<file path="config.mk">
export PLATFORM = ihp-sg13g2
export DESIGN_NAME = cheby_mem_master_flat
export DESIGN_NICKNAME = d
export VERILOG_FILES = /design/src/rtl/cheby_mem_master_if.sv /design/src/rtl/cheby_mem_master.sv /design/src/flat_wrapper.sv
export SDC_FILE = /design/constraint.sdc
export NUM_CORES = 1
export LEC_CHECK = 0
export ABC_AREA = 1
export BUFFER_PORTS_ARGS = -buffer_cell sg13g2_buf_2
export CAP_MARGIN = 25
export CORE_MARGIN = 24
export CORE_UTILIZATION = 45
export CTS_BUF_LIST = sg13g2_buf_8
export DETAILED_ROUTE_END_ITERATION = 8
export PLACE_DENSITY = 0.7
export SLEW_MARGIN = 20
export SYNTH_ARGS = -nofsm -noshare
export SYNTH_HDL_FRONTEND = slang
export SYNTH_SLANG_ARGS = --single-unit
</file>
<file path="constraint.sdc">
create_clock -name clk -period 3.58 [get_ports clk]
set_clock_uncertainty 0.05 [all_clocks]
set_input_delay 0.537 -clock clk [delete_from_list [all_inputs] [get_ports clk]]
set_output_delay 0.537 -clock clk [all_outputs]
set_load 0.02 [all_outputs]
</file>
<file path="src/rtl/cheby_mem_master_if.sv">
// Bus bundle for cheby_mem_master: a command/response channel pair on the
// requester side and a strobe/done register-bank port on the memory side.
//
// Handshake rule for both req_* and rsp_*: a transfer happens on a rising
// clock edge where valid and ready are both high; the sender keeps valid and
// its payload stable until that edge, and ready may be asserted at any time.
interface cheby_mem_master_if #(
    parameter int ADDR_WIDTH = 8
);
    // Command channel
    logic                  req_valid;
    logic                  req_ready;
    logic                  req_write;
    logic [ADDR_WIDTH-1:0] req_addr;
    logic [31:0]           req_wdata;

    // Response channel
    logic                  rsp_valid;
    logic                  rsp_ready;
    logic [31:0]           rsp_rdata;
    logic                  rsp_err;

    // Register bank port
    logic [ADDR_WIDTH-1:0] mem_addr;
    logic [31:0]           mem_wr_data;
    logic                  mem_rd_mem;
    logic                  mem_wr_mem;
    logic [31:0]           mem_rd_data;
    logic                  mem_rd_done;
    logic                  mem_wr_done;

    // View of the master block itself
    modport master (
        input  req_valid, req_write, req_addr, req_wdata,
        output req_ready,
        output rsp_valid, rsp_rdata, rsp_err,
        input  rsp_ready,
        output mem_addr, mem_wr_data, mem_rd_mem, mem_wr_mem,
        input  mem_rd_data, mem_rd_done, mem_wr_done
    );

    // View of the environment: requester plus register bank
    modport slave (
        output req_valid, req_write, req_addr, req_wdata,
        input  req_ready,
        input  rsp_valid, rsp_rdata, rsp_err,
        output rsp_ready,
        input  mem_addr, mem_wr_data, mem_rd_mem, mem_wr_mem,
        output mem_rd_data, mem_rd_done, mem_wr_done
    );
endinterface

</file>
<file path="src/rtl/cheby_mem_master.sv">
// cheby_mem_master: turns one command at a time into a single-cycle read or
// write strobe towards a register bank, waits for the matching done pulse
// (bounded by TIMEOUT cycles) and returns the result as a response.
// All outputs come straight from flops.
module cheby_mem_master #(
    parameter int ADDR_WIDTH = 8,
    parameter int TIMEOUT    = 255
) (
    input  logic               clk,
    input  logic               rst_n,
    cheby_mem_master_if.master bus,
    output logic [1:0]         state_o
);
    typedef enum logic [1:0] {
        IDLE = 2'd0,
        WAIT = 2'd1,
        RESP = 2'd2
    } state_t;

    // Counter value seen in the last permitted WAIT cycle.
    localparam logic [15:0] CNT_LAST = 16'(TIMEOUT - 1);

    state_t                state_q;
    logic                  write_q;
    logic [ADDR_WIDTH-1:0] mem_addr_q;
    logic [31:0]           mem_wr_data_q;
    logic                  mem_rd_mem_q;
    logic                  mem_wr_mem_q;
    logic                  req_ready_q;
    logic                  rsp_valid_q;
    logic [31:0]           rsp_rdata_q;
    logic                  rsp_err_q;
    logic [15:0]           cnt_q;

    logic                  done_hit;
    logic [15:0]           cnt_d;

    // Only the done pulse that belongs to the latched direction counts.
    assign done_hit = write_q ? bus.mem_wr_done : bus.mem_rd_done;
    assign cnt_d    = cnt_q + 16'd1;

    // Transaction FSM: accept in IDLE, strobe on WAIT entry, answer in RESP.
    always_ff @(posedge clk) begin
        if (!rst_n) begin
            state_q       <= IDLE;
            write_q       <= 1'b0;
            mem_addr_q    <= '0;
            mem_wr_data_q <= '0;
            mem_rd_mem_q  <= 1'b0;
            mem_wr_mem_q  <= 1'b0;
            req_ready_q   <= 1'b1;
            rsp_valid_q   <= 1'b0;
            rsp_rdata_q   <= '0;
            rsp_err_q     <= 1'b0;
            cnt_q         <= '0;
        end else begin
            // Strobes are single-cycle: they only survive the accept edge.
            mem_rd_mem_q <= 1'b0;
            mem_wr_mem_q <= 1'b0;
            case (state_q)
                IDLE: begin
                    if (bus.req_valid && req_ready_q) begin
                        write_q       <= bus.req_write;
                        mem_addr_q    <= bus.req_addr;
                        mem_wr_data_q <= bus.req_wdata;
                        mem_wr_mem_q  <= bus.req_write;
                        mem_rd_mem_q  <= !bus.req_write;
                        cnt_q         <= '0;
                        req_ready_q   <= 1'b0;
                        state_q       <= WAIT;
                    end
                end
                WAIT: begin
                    // A done in the final cycle still beats the timeout.
                    if (done_hit) begin
                        rsp_valid_q <= 1'b1;
                        rsp_err_q   <= 1'b0;
                        rsp_rdata_q <= write_q ? 32'd0 : bus.mem_rd_data;
                        state_q     <= RESP;
                    end else if (cnt_q == CNT_LAST) begin
                        rsp_valid_q <= 1'b1;
                        rsp_err_q   <= 1'b1;
                        rsp_rdata_q <= 32'd0;
                        state_q     <= RESP;
                    end else begin
                        cnt_q <= cnt_d;
                    end
                end
                RESP: begin
                    // Done pulses are not looked at here, so a late answer
                    // cannot disturb the pending response.
                    if (bus.rsp_ready) begin
                        rsp_valid_q <= 1'b0;
                        rsp_err_q   <= 1'b0;
                        rsp_rdata_q <= 32'd0;
                        req_ready_q <= 1'b1;
                        state_q     <= IDLE;
                    end
                end
                default: begin
                    state_q     <= IDLE;
                    req_ready_q <= 1'b1;
                    rsp_valid_q <= 1'b0;
                end
            endcase
        end
    end

    assign bus.req_ready   = req_ready_q;
    assign bus.rsp_valid   = rsp_valid_q;
    assign bus.rsp_rdata   = rsp_rdata_q;
    assign bus.rsp_err     = rsp_err_q;
    assign bus.mem_addr    = mem_addr_q;
    assign bus.mem_wr_data = mem_wr_data_q;
    assign bus.mem_rd_mem  = mem_rd_mem_q;
    assign bus.mem_wr_mem  = mem_wr_mem_q;
    assign state_o         = state_q;

endmodule

</file>
<file path="src/flat_wrapper.sv">
// flat-port wrapper written by rule: the top's interface ports become plain ports
module cheby_mem_master_flat 
#(
    parameter int ADDR_WIDTH = 8,
    parameter int TIMEOUT    = 255
)
  (clk, rst_n, state_o, bus_req_valid, bus_req_write, bus_req_addr, bus_req_wdata, bus_req_ready, bus_rsp_valid, bus_rsp_rdata, bus_rsp_err, bus_rsp_ready, bus_mem_addr, bus_mem_wr_data, bus_mem_rd_mem, bus_mem_wr_mem, bus_mem_rd_data, bus_mem_rd_done, bus_mem_wr_done);
  cheby_mem_master_if #(.ADDR_WIDTH(ADDR_WIDTH)) bus_i ();
  input  logic clk;
  input  logic rst_n;
  output logic [1:0] state_o;
  input wire logic [$bits(bus_i.req_valid)-1:0] bus_req_valid;
  input wire logic [$bits(bus_i.req_write)-1:0] bus_req_write;
  input wire logic [$bits(bus_i.req_addr)-1:0] bus_req_addr;
  input wire logic [$bits(bus_i.req_wdata)-1:0] bus_req_wdata;
  output wire logic [$bits(bus_i.req_ready)-1:0] bus_req_ready;
  output wire logic [$bits(bus_i.rsp_valid)-1:0] bus_rsp_valid;
  output wire logic [$bits(bus_i.rsp_rdata)-1:0] bus_rsp_rdata;
  output wire logic [$bits(bus_i.rsp_err)-1:0] bus_rsp_err;
  input wire logic [$bits(bus_i.rsp_ready)-1:0] bus_rsp_ready;
  output wire logic [$bits(bus_i.mem_addr)-1:0] bus_mem_addr;
  output wire logic [$bits(bus_i.mem_wr_data)-1:0] bus_mem_wr_data;
  output wire logic [$bits(bus_i.mem_rd_mem)-1:0] bus_mem_rd_mem;
  output wire logic [$bits(bus_i.mem_wr_mem)-1:0] bus_mem_wr_mem;
  input wire logic [$bits(bus_i.mem_rd_data)-1:0] bus_mem_rd_data;
  input wire logic [$bits(bus_i.mem_rd_done)-1:0] bus_mem_rd_done;
  input wire logic [$bits(bus_i.mem_wr_done)-1:0] bus_mem_wr_done;
  assign bus_i.req_valid = bus_req_valid;
  assign bus_i.req_write = bus_req_write;
  assign bus_i.req_addr = bus_req_addr;
  assign bus_i.req_wdata = bus_req_wdata;
  assign bus_req_ready = bus_i.req_ready;
  assign bus_rsp_valid = bus_i.rsp_valid;
  assign bus_rsp_rdata = bus_i.rsp_rdata;
  assign bus_rsp_err = bus_i.rsp_err;
  assign bus_i.rsp_ready = bus_rsp_ready;
  assign bus_mem_addr = bus_i.mem_addr;
  assign bus_mem_wr_data = bus_i.mem_wr_data;
  assign bus_mem_rd_mem = bus_i.mem_rd_mem;
  assign bus_mem_wr_mem = bus_i.mem_wr_mem;
  assign bus_i.mem_rd_data = bus_mem_rd_data;
  assign bus_i.mem_rd_done = bus_mem_rd_done;
  assign bus_i.mem_wr_done = bus_mem_wr_done;
  cheby_mem_master #(.ADDR_WIDTH(ADDR_WIDTH), .TIMEOUT(TIMEOUT)) u_core (.clk(clk), .rst_n(rst_n), .bus(bus_i), .state_o(state_o));
endmodule
</file>
Word-level counts from Yosys, hierarchy flattened
Cells that the tools add are included.
{"block": "classes", "n_addsub": 1, "n_eq_ne": 8, "mux": 24, "bitwise_logic": 2, "n_reduce_logical": 12}
{"operator": "$mux W32", "count": 4}
{"operator": "$pmux W32 S2", "count": 1}
{"operator": "$mux W16", "count": 3}
{"operator": "$pmux W16 S2", "count": 1}
{"operator": "$add A16 B1 Y16 const B", "count": 1}
{"operator": "$eq A16 B8 Y1 const B", "count": 1}
{"operator": "$reduce_and A3 Y1", "count": 5}
{"operator": "$mux W2", "count": 4}
{"operator": "$mux W1", "count": 7}
{"operator": "$ne A2 B2 Y1 const B", "count": 3}
{"operator": "$pmux W1 S3", "count": 2}
{"operator": "$pmux W2 S3", "count": 1}
{"operator": "$reduce_and A4 Y1", "count": 1}
{"operator": "$reduce_bool A2 Y1", "count": 2}
{"operator": "$ne A3 B1 Y1 const B", "count": 1}
{"operator": "$eq A2 B1 Y1 const B", "count": 1}
{"operator": "$eq A2 B2 Y1 const B", "count": 1}
{"operator": "$logic_not A2 Y1", "count": 1}
{"operator": "$ne A2 B1 Y1 const B", "count": 1}
{"operator": "$not A1 Y1", "count": 2}
{"operator": "$pmux W1 S2", "count": 1}
{"operator": "$reduce_and A2 Y1", "count": 1}
{"operator": "$logic_and A1 B1 Y1", "count": 1}
{"operator": "$logic_not A1 Y1", "count": 1}
{"block": "totals", "reg_bits": 96, "output_inout_bits": 79, "word_cells": 58}

Longest topological paths before layout
Gate-level depths: netlist of the first run.
{"block": "depth", "ltp_word": 4, "depth_mapped": 14}

Worst setup path before layout of the first run
OpenSTA, ideal clock, no wires.
{"block": "synth_timing", "path_type": "input-to-reg", "from": "in bus_mem_rd_done", "to": "reg u_core.rsp_rdata_q[16], in the netlist u_core.bus.rsp_rdata[16]", "setup_time_ns": 0.131, "arrival_ns": 1.261, "t_required_ns": 3.399, "path_slack_ns": 2.138, "stages": 11, "n_path_buf": 2, "path_cell_list": "nand2_1 > and3_1 > nand2_2 > nand2_2 > inv_2 > o21ai_1 > buf_8 > inv_16 > buf_16 > nor2_2 > nor3_2"}
{"block": "synth_between", "elab_chain_cells": 3}
{"item": "start, declared", "line_no": "flat_wrapper.sv:26", "rtl": "input wire logic [$bits(bus_i.mem_rd_done)-1:0] bus_mem_rd_done;"}
{"item": "$mux W1 *", "line_no": "cheby_mem_master.sv:39", "rtl": "assign done_hit = write_q ? bus.mem_wr_done : bus.mem_rd_done;"}
{"item": "$ne A3 B1 Y1 (no source line) or $mux W32 (tied branches)"}
{"item": "$reduce_and A3 Y1 (no source line) or $pmux W32 S2 (tied branches)"}
{"item": "end signal, assigned", "line_no": "cheby_mem_master.sv:78", "rtl": "rsp_rdata_q <= write_q ? 32'd0 : bus.mem_rd_data;"}
{"item": "end, declared", "line_no": "cheby_mem_master.sv:31", "rtl": "logic [31:0] rsp_rdata_q;"}
Every way passes the cells marked *; elsewhere a longest branch is shown, timed or not.
A chain may end at the register's enable or synchronous reset.

Worst setup path in the final report of the first run
{"block": "layout_timing", "from": "in bus_mem_rd_done", "to": "reg u_core.rsp_rdata_q[6], in the netlist u_core.bus.rsp_rdata[6]"}
The elaborated chain is that of the path after synthesis.

==> metrics.md, run 1 <==
| Metric | Value |
|---|---|
| Ant. Diodes | `0` |
| Hold Fails Final Rpt | `0` |
| Area leader, netlist | `dfrbpq_1` |
| Worst-Margin Slew | `between 0.7 and 0.8 ns` |
| CP max FO | `8` |
| Die height | `approximately 180 um` |
| Hold depth | `2` |
| GP Congestion | `0.5687` |
| Die area | `between 30000 and 40000 um2` |
| Ranking of synthesized cells by area | `dfrbpq_1, nor3_2, nand2_1, o21ai_1, a21oi_1` |
| Post-Route WL | `17690 um` |
| Tcrit/Tclk final | `a little over half` |
| Mapped Area | `8223 um2` |
| Gate Count Post-Synth | `approximately 470` |
| Syn. warnings | `1` |
| Initial antenna violation count | `0` |
| Rows | `35` |
| Sequential-to-total area share from yosys stat | `57.19%` |
| Initial Util | `~46%` |
| Clock power frac | `about 22%` |
| Critical path arrival | `about 2.0 ns` |
| Antenna Nets Post-Route | `0` |
| Final setup violation count | `0` |
| Leak | `slightly above 0.5 uW` |
| Min-Delay Endpoint | `u_core.bus.mem_wr_data[14]` |
| Count leader, synth | `dfrbpq_1` |
| Simple-Gate Fraction of Synth Area | `between 20 and 25%` |
| CP Class | `in2reg` |
| Rel. slew slack | `a little under three quarters` |
| Max_cap viols | `0` |
| Mux contribution to synthesized area | `0%` |
| Largest family of logic cells by synthesized area | `simple AND/OR/NAND/NOR gates` |
| Mean post-synth cell area | `around 18 um2` |
| Pin count of the biggest net entering global routing | `17` |
| Achievable Freq | `a little over 500 MHz` |
| Sw Share | `21.48%` |
| Number of remaining DRC errors | `0` |
| Initial DRT Pass Iterations | `4` |
| Comb pwr share | `roughly 17%` |
| Worst Setup End Kind | `register` |
| Share of cells above drive strength 1 | `around a third` |
| Most instantiated cells after synthesis | `dfrbpq_1, inv_1, nand2_1` |
| Total gr overflow | `0` |
| Compound-cell area share of the yosys netlist | `10.90%` |
| Root Buffer | `buf_8` |
| Final setup TNS | `0 ns` |
| Vias in the first global route | `~4000` |
| Number of fillers in the final layout | `around 970` |
| Violated checks | `fanout limit` |
| Critical register-to-register path startpoint | `u_core.cnt_q[5]` |
| Num CTS Buffers | `17` |
| Final setup margin | `1.650 ns` |
| Status | `finished, violations left` |
| Total Power | `2708 uW` |
| Commonest register cell after synthesis | `dfrbpq_1` |
| Yosys cell types | `29` |
| Fin Hold WS | `around 0.24 ns` |
| Routed WL per cell | `between 20 and 25 um` |
| Sequential power share | `around three fifths` |
| Clk sinks | `96` |
| TAP cells | `0` |
| First-pass GRT wire length | `roughly 27000 um` |
| RSZ-0062 raised after global routing | `false` |
| Via Count | `around 3700` |
| CP Data Required Time | `about 3.6 ns` |
| Worst R2R Path Depth | `14` |
| Synth Register Bits | `96` |
| IO buf count | `157` |
| Resize count post-CTS | `0` |
| Reg clk slew, reported paths | `around 0.030 ns` |
| R2r endpoint | `u_core.bus.rsp_rdata[6]` |
| I/O pins | `between 150 and 200` |
| Total internal power | `2126 uW` |
| Core Region | `between 15000 and 20000 um2` |
| Initial DRC Count | `between 100 and 150` |
| # hold bufs at CTS | `0` |
| Post-DP HPWL | `14820 um` |
| Startpoint Class | `input port` |
| Width of the die | `~180 um` |
| Max Root-Sink Buffers | `2` |
| Area share of the largest cell type after synthesis | `a little under three fifths` |
| Reg-to-reg setup timing slack | `around 1.7 ns` |
| Worst Hold Class | `reg2reg` |
| Pre-CTS WS | `between 1 and 1.5 ns` |
| Hold_sp | `u_core.bus.mem_wr_data[14]` |
| Worst skew pair latency | `0.23 ns` |
| Min cycle time layout | `around 1.9 ns` |
| Psw | `581.7 uW` |
| PwrDens | `about 260 nW/um2` |
| CTS tree | `built` |
| Aggregate global-route resource usage | `7.055%` |
| Post-CTS Setup Repair Bufs | `0` |
| Worst vdd ir | `3631 uV` |
| Final net count | `between 800 and 900` |
| Max-fanout violation count | `1` |
| H-tree depth | `4` |
| Slew Limit Fails | `0` |
| Via/cell ratio | `roughly 4.9` |
| XOR/XNOR share of the synthesized area | `less than 1%` |
| Area Overhead vs Synth | `29.13%` |
-- through the flow --
step | cell area (um2) | std cells | util [%]
after floorplan | 8912 | 564 | -
after global placement | 10220 | 730 | 57.25
after detailed placement | 10220 | 730 | 57.25
after CTS | 10620 | 747 | 59.50
after global routing | 10620 | 747 | 59.50
final | 10620 | 747 | 59.50
-- worst max-delay path by stage --
| stage | start | end | slack (ns) | cells after the start |
|---|---|---|---|---|
| floorplan | bus_mem_rd_done | u_core.bus.rsp_rdata[16] | 2.14 | 11 |
| global placement | bus_mem_rd_done | u_core.bus.rsp_rdata[5] | 1.49 | 12 |
| detailed placement | bus_mem_rd_done | u_core.bus.rsp_rdata[7] | 1.44 | 12 |
| CTS | u_core.cnt_q[5] | u_core.bus.rsp_rdata[7] | 1.67 | 14 |
| global route | u_core.cnt_q[5] | u_core.bus.rsp_rdata[8] | 1.51 | 14 |
| finish | bus_mem_rd_done | u_core.bus.rsp_rdata[6] | 1.65 | 12 |
-- placed cells by master, fill, tap and decap left out, drive strengths merged --
cell type / count
a22oi: 1
dfrbpq: 96
and3: 3
inv: 68
nand4: 1
a21o: 1
buf: 206
tiehi: 96
nand2: 68
a21oi: 46
nor2: 57
xnor2: 1
nand2b: 2
nand3b: 2
o21ai: 48
a221oi: 1
nor3: 43
nand3: 4
nor2b: 3
-- area by class of cell --
cell class,instances,area [um2],area share (%)
Timing Repair Buffer,189,1658,15.62
Tie cell,96,696.7,6.562
Clock buffer,17,401.0,3.776
Inverter,68,420.9,3.964
Sequential cell,96,4703,44.29
Multi-Input combinational cell,281,2738,25.79
-- power groups by stage --
stage | Sequential [uW] | Clock [uW] | Combinational [uW]
after floorplan | 1720 | 0 | 253
after detailed placement | 1670 | 0 | 457
final | 1650 | 599 | 454
after CTS | 1660 | 618 | 458
after global routing | 1660 | 657 | 495
after global placement | 1670 | 0 | 447
-- flip-flops by register name, indices dropped and copies added, names as in the netlist --
signal,count
u_core.bus.mem_wr_data,32
u_core.bus.rsp_rdata,32
u_core.cnt_q,16
u_core.bus.mem_addr,8
u_core.state_o,2
u_core.bus.mem_rd_mem,1
u_core.bus.mem_wr_mem,1
u_core.bus.req_ready,1
u_core.bus.rsp_err,1
u_core.bus.rsp_valid,1
u_core.write_q,1
-- metal layers --
layer,track usage [%],vias up,part of all wire (%),wire length (um)
Metal5,0,-,0,0
Metal4,0,0,0.67,119
Metal3,12.96,23,50,8872
Metal2,15.46,1619,49,8697
Metal1,-,2040,-,-
-- cells by family after synthesis --
| kind of cell | Yosys count |
|---|---|
| other | 1 |
| AOI/OAI and AO/OA | 97 |
| DFF | 96 |
| xor gates and xnor gates | 1 |
| buffers and inverters | 91 |
| and+or+nand+nor | 183 |
-- worst max-delay path, stage by stage --
cell     delay, ns
buf_2         0.05
nand2_1       0.07
and3_1        0.11
nand2_2       0.08
nand2_2       0.07
inv_2         0.04
o21ai_1       0.32
inv_16        0.06
buf_1         0.21
buf_1         0.27
nor2_2        0.08
nor3_2        0.09
Power figures use the tool's default switching activity.
==> run 2, diff against run 1 <==
- PLACE_DENSITY: 0.7 -> 0.73
- clock period: 3.58 -> 1.65 ns (I/O delays scaled with it)
==> metrics.md, run 2 (synthesis results as in run 1) <==
| Metric | Value |
|---|---|
| Via Count | `~3700` |
| Leak | `0.5049 uW` |
| Total gr overflow | `0` |
| Number of remaining DRC errors | `0` |
| I/O pins | `158` |
| Tcrit/Tclk final | `90.44%` |
| RSZ-0062 raised after global routing | `false` |
| CP max FO | `8` |
| Num CTS Buffers | `17` |
| Width of the die | `roughly 180 um` |
| Initial antenna violation count | `0` |
| Hold Fails Final Rpt | `0` |
| Rel. slew slack | `88.65%` |
| Pin count of the biggest net entering global routing | `17` |
| Final setup violation count | `0` |
| IO buf count | `157` |
| Final net count | `835` |
| Most frequent cells in the layout | `buf_2, dfrbpq_1, tiehi` |
| Post-Layout Cell Count | `~750` |
| Startpoint Class | `register` |
| Final setup TNS | `0 ns` |
| First-pass GRT wire length | `between 20000 and 30000 um` |
| Post-DP HPWL | `15110 um` |
| Routed WL per cell | `~24 um` |
| Max_cap viols | `0` |
| Resize count post-CTS | `0` |
| Worst vdd ir | `~25000 uV` |
| TAP cells | `0` |
| Post-CTS Setup Repair Bufs | `0` |
| Final core occ | `approximately 60%` |
| H-tree depth | `4` |
| Area Overhead vs Synth | `30.12%` |
| Post-Route WL | `17830 um` |
| Antenna Nets Post-Route | `0` |
| # hold bufs at CTS | `0` |
| Worst skew pair latency | `between 0.2 and 0.25 ns` |
| GP Congestion | `between 0.5 and 0.6` |
| Critical path arrival | `roughly 1.5 ns` |
| Share of cells above drive strength 1 | `roughly a third` |
| Root Buffer | `buf_8` |
| Aggregate global-route resource usage | `roughly 7%` |
| Min cycle time layout | `between 1 and 1.5 ns` |
| Core Region | `roughly 18000 um2` |
| Initial DRC Count | `roughly 130` |
| Total Power | `a little under 6000 uW` |
| Clk sinks | `96` |
| Ant. Diodes | `0` |
| CP Class | `reg2reg` |
| Max Root-Sink Buffers | `2` |
| Via/cell ratio | `between 4 and 5` |
| Rows | `35` |
| Worst-Margin Slew | `0.2846 ns` |
| Status | `finished, violations left` |
| Initial Util | `a little under half` |
| Achievable Freq | `roughly 670 MHz` |
| Max-fanout violation count | `1` |
| Worst Hold Class | `in2reg` |
| Worst Setup End Kind | `register` |
| Die area | `~34000 um2` |
| Number of fillers in the final layout | `964` |
| Slew Limit Fails | `0` |
| PwrDens | `between 500 and 600 nW/um2` |
| Commonest non-fill, non-tap cell in the layout | `buf_2` |
| CTS tree | `built` |
| Placed cells | `737` |
| Vias in the first global route | `just over 4000` |
| Initial DRT Pass Iterations | `4` |
| Violated checks | `fanout limit` |
| Die height | `183.2 um` |
| CP Data Required Time | `~1.7 ns` |
| Reg clk slew, reported paths | `0.03 ns` |
## run 2: cell types whose count changed in the layout (fill, tap and decap cells not counted)
cell   before  now
buf_2     158  162
buf_1      31   32
buf_4       0    1
buf_8      17   18
## run 2: layout make-up
cell class                      count  area, um2  area share (%)
Multi-Input combinational cell    281       2738           25.59
Timing Repair Buffer              196       1740           16.26
Clock buffer                       17      401.0           3.748
Tie cell                           96      696.7           6.512
Sequential cell                    96       4703           43.95
Inverter                           68      420.9           3.934
## run 2: stage by stage
| step | setup slack, ns | hold WS (ns) | instance area, um2 |
|---|---|---|---|
| detailed placement | 0.1703 | 0.2335 | 10300 |
| CTS | 0.1601 | 0.08224 | 10700 |
| floorplan | 0.4092 | 0.2303 | 8912 |
| global route | 0.02182 | 0.08353 | 10700 |
| global placement | 0.2240 | 0.2280 | 10300 |
| finish | 0.1577 | 0.1072 | 10700 |
## run 2: path summary, 6_finish.rpt
kind | start | endpoint | slack, ns | cells past startpoint
worst max-delay path | u_core.state_o[0] | u_core.bus.rsp_rdata[22] | 0.16 | 12
worst min-delay path | bus_req_write | u_core.bus.mem_rd_mem | 0.11 | 2
worst max register to register | u_core.state_o[0] | u_core.bus.rsp_rdata[22] | 0.16 | 12
worst min register to register | u_core.bus.mem_wr_data[30] | u_core.bus.mem_wr_data[30] | 0.24 | 2
## run 2: per-layer routing
layer   up-vias  routed length, um  track usage (%)
Metal1     2053                  -                -
Metal2     1575               9011            16.88
Metal3       42               8559            12.39
Metal4        2                224                0
Metal5        -                 29                0
## run 2: power breakdown
group | internal [uW] | switching [uW] | total [uW]
Clock | 750 | 553 | 1300
Combinational | 385 | 614 | 999
Sequential | 3490 | 99.6 | 3590
## run 2: critical path, cell delays in order, from the launching register on
cell and delay (ns):
dfrbpq_1 0.23, inv_4 0.04, nor2_2 0.09, and3_1 0.15, nand2_2 0.10, nand2_2 0.06
inv_2 0.04, o21ai_1 0.06, buf_8 0.13, buf_2 0.11, buf_1 0.14, a21oi_1 0.07
nor3_2 0.08
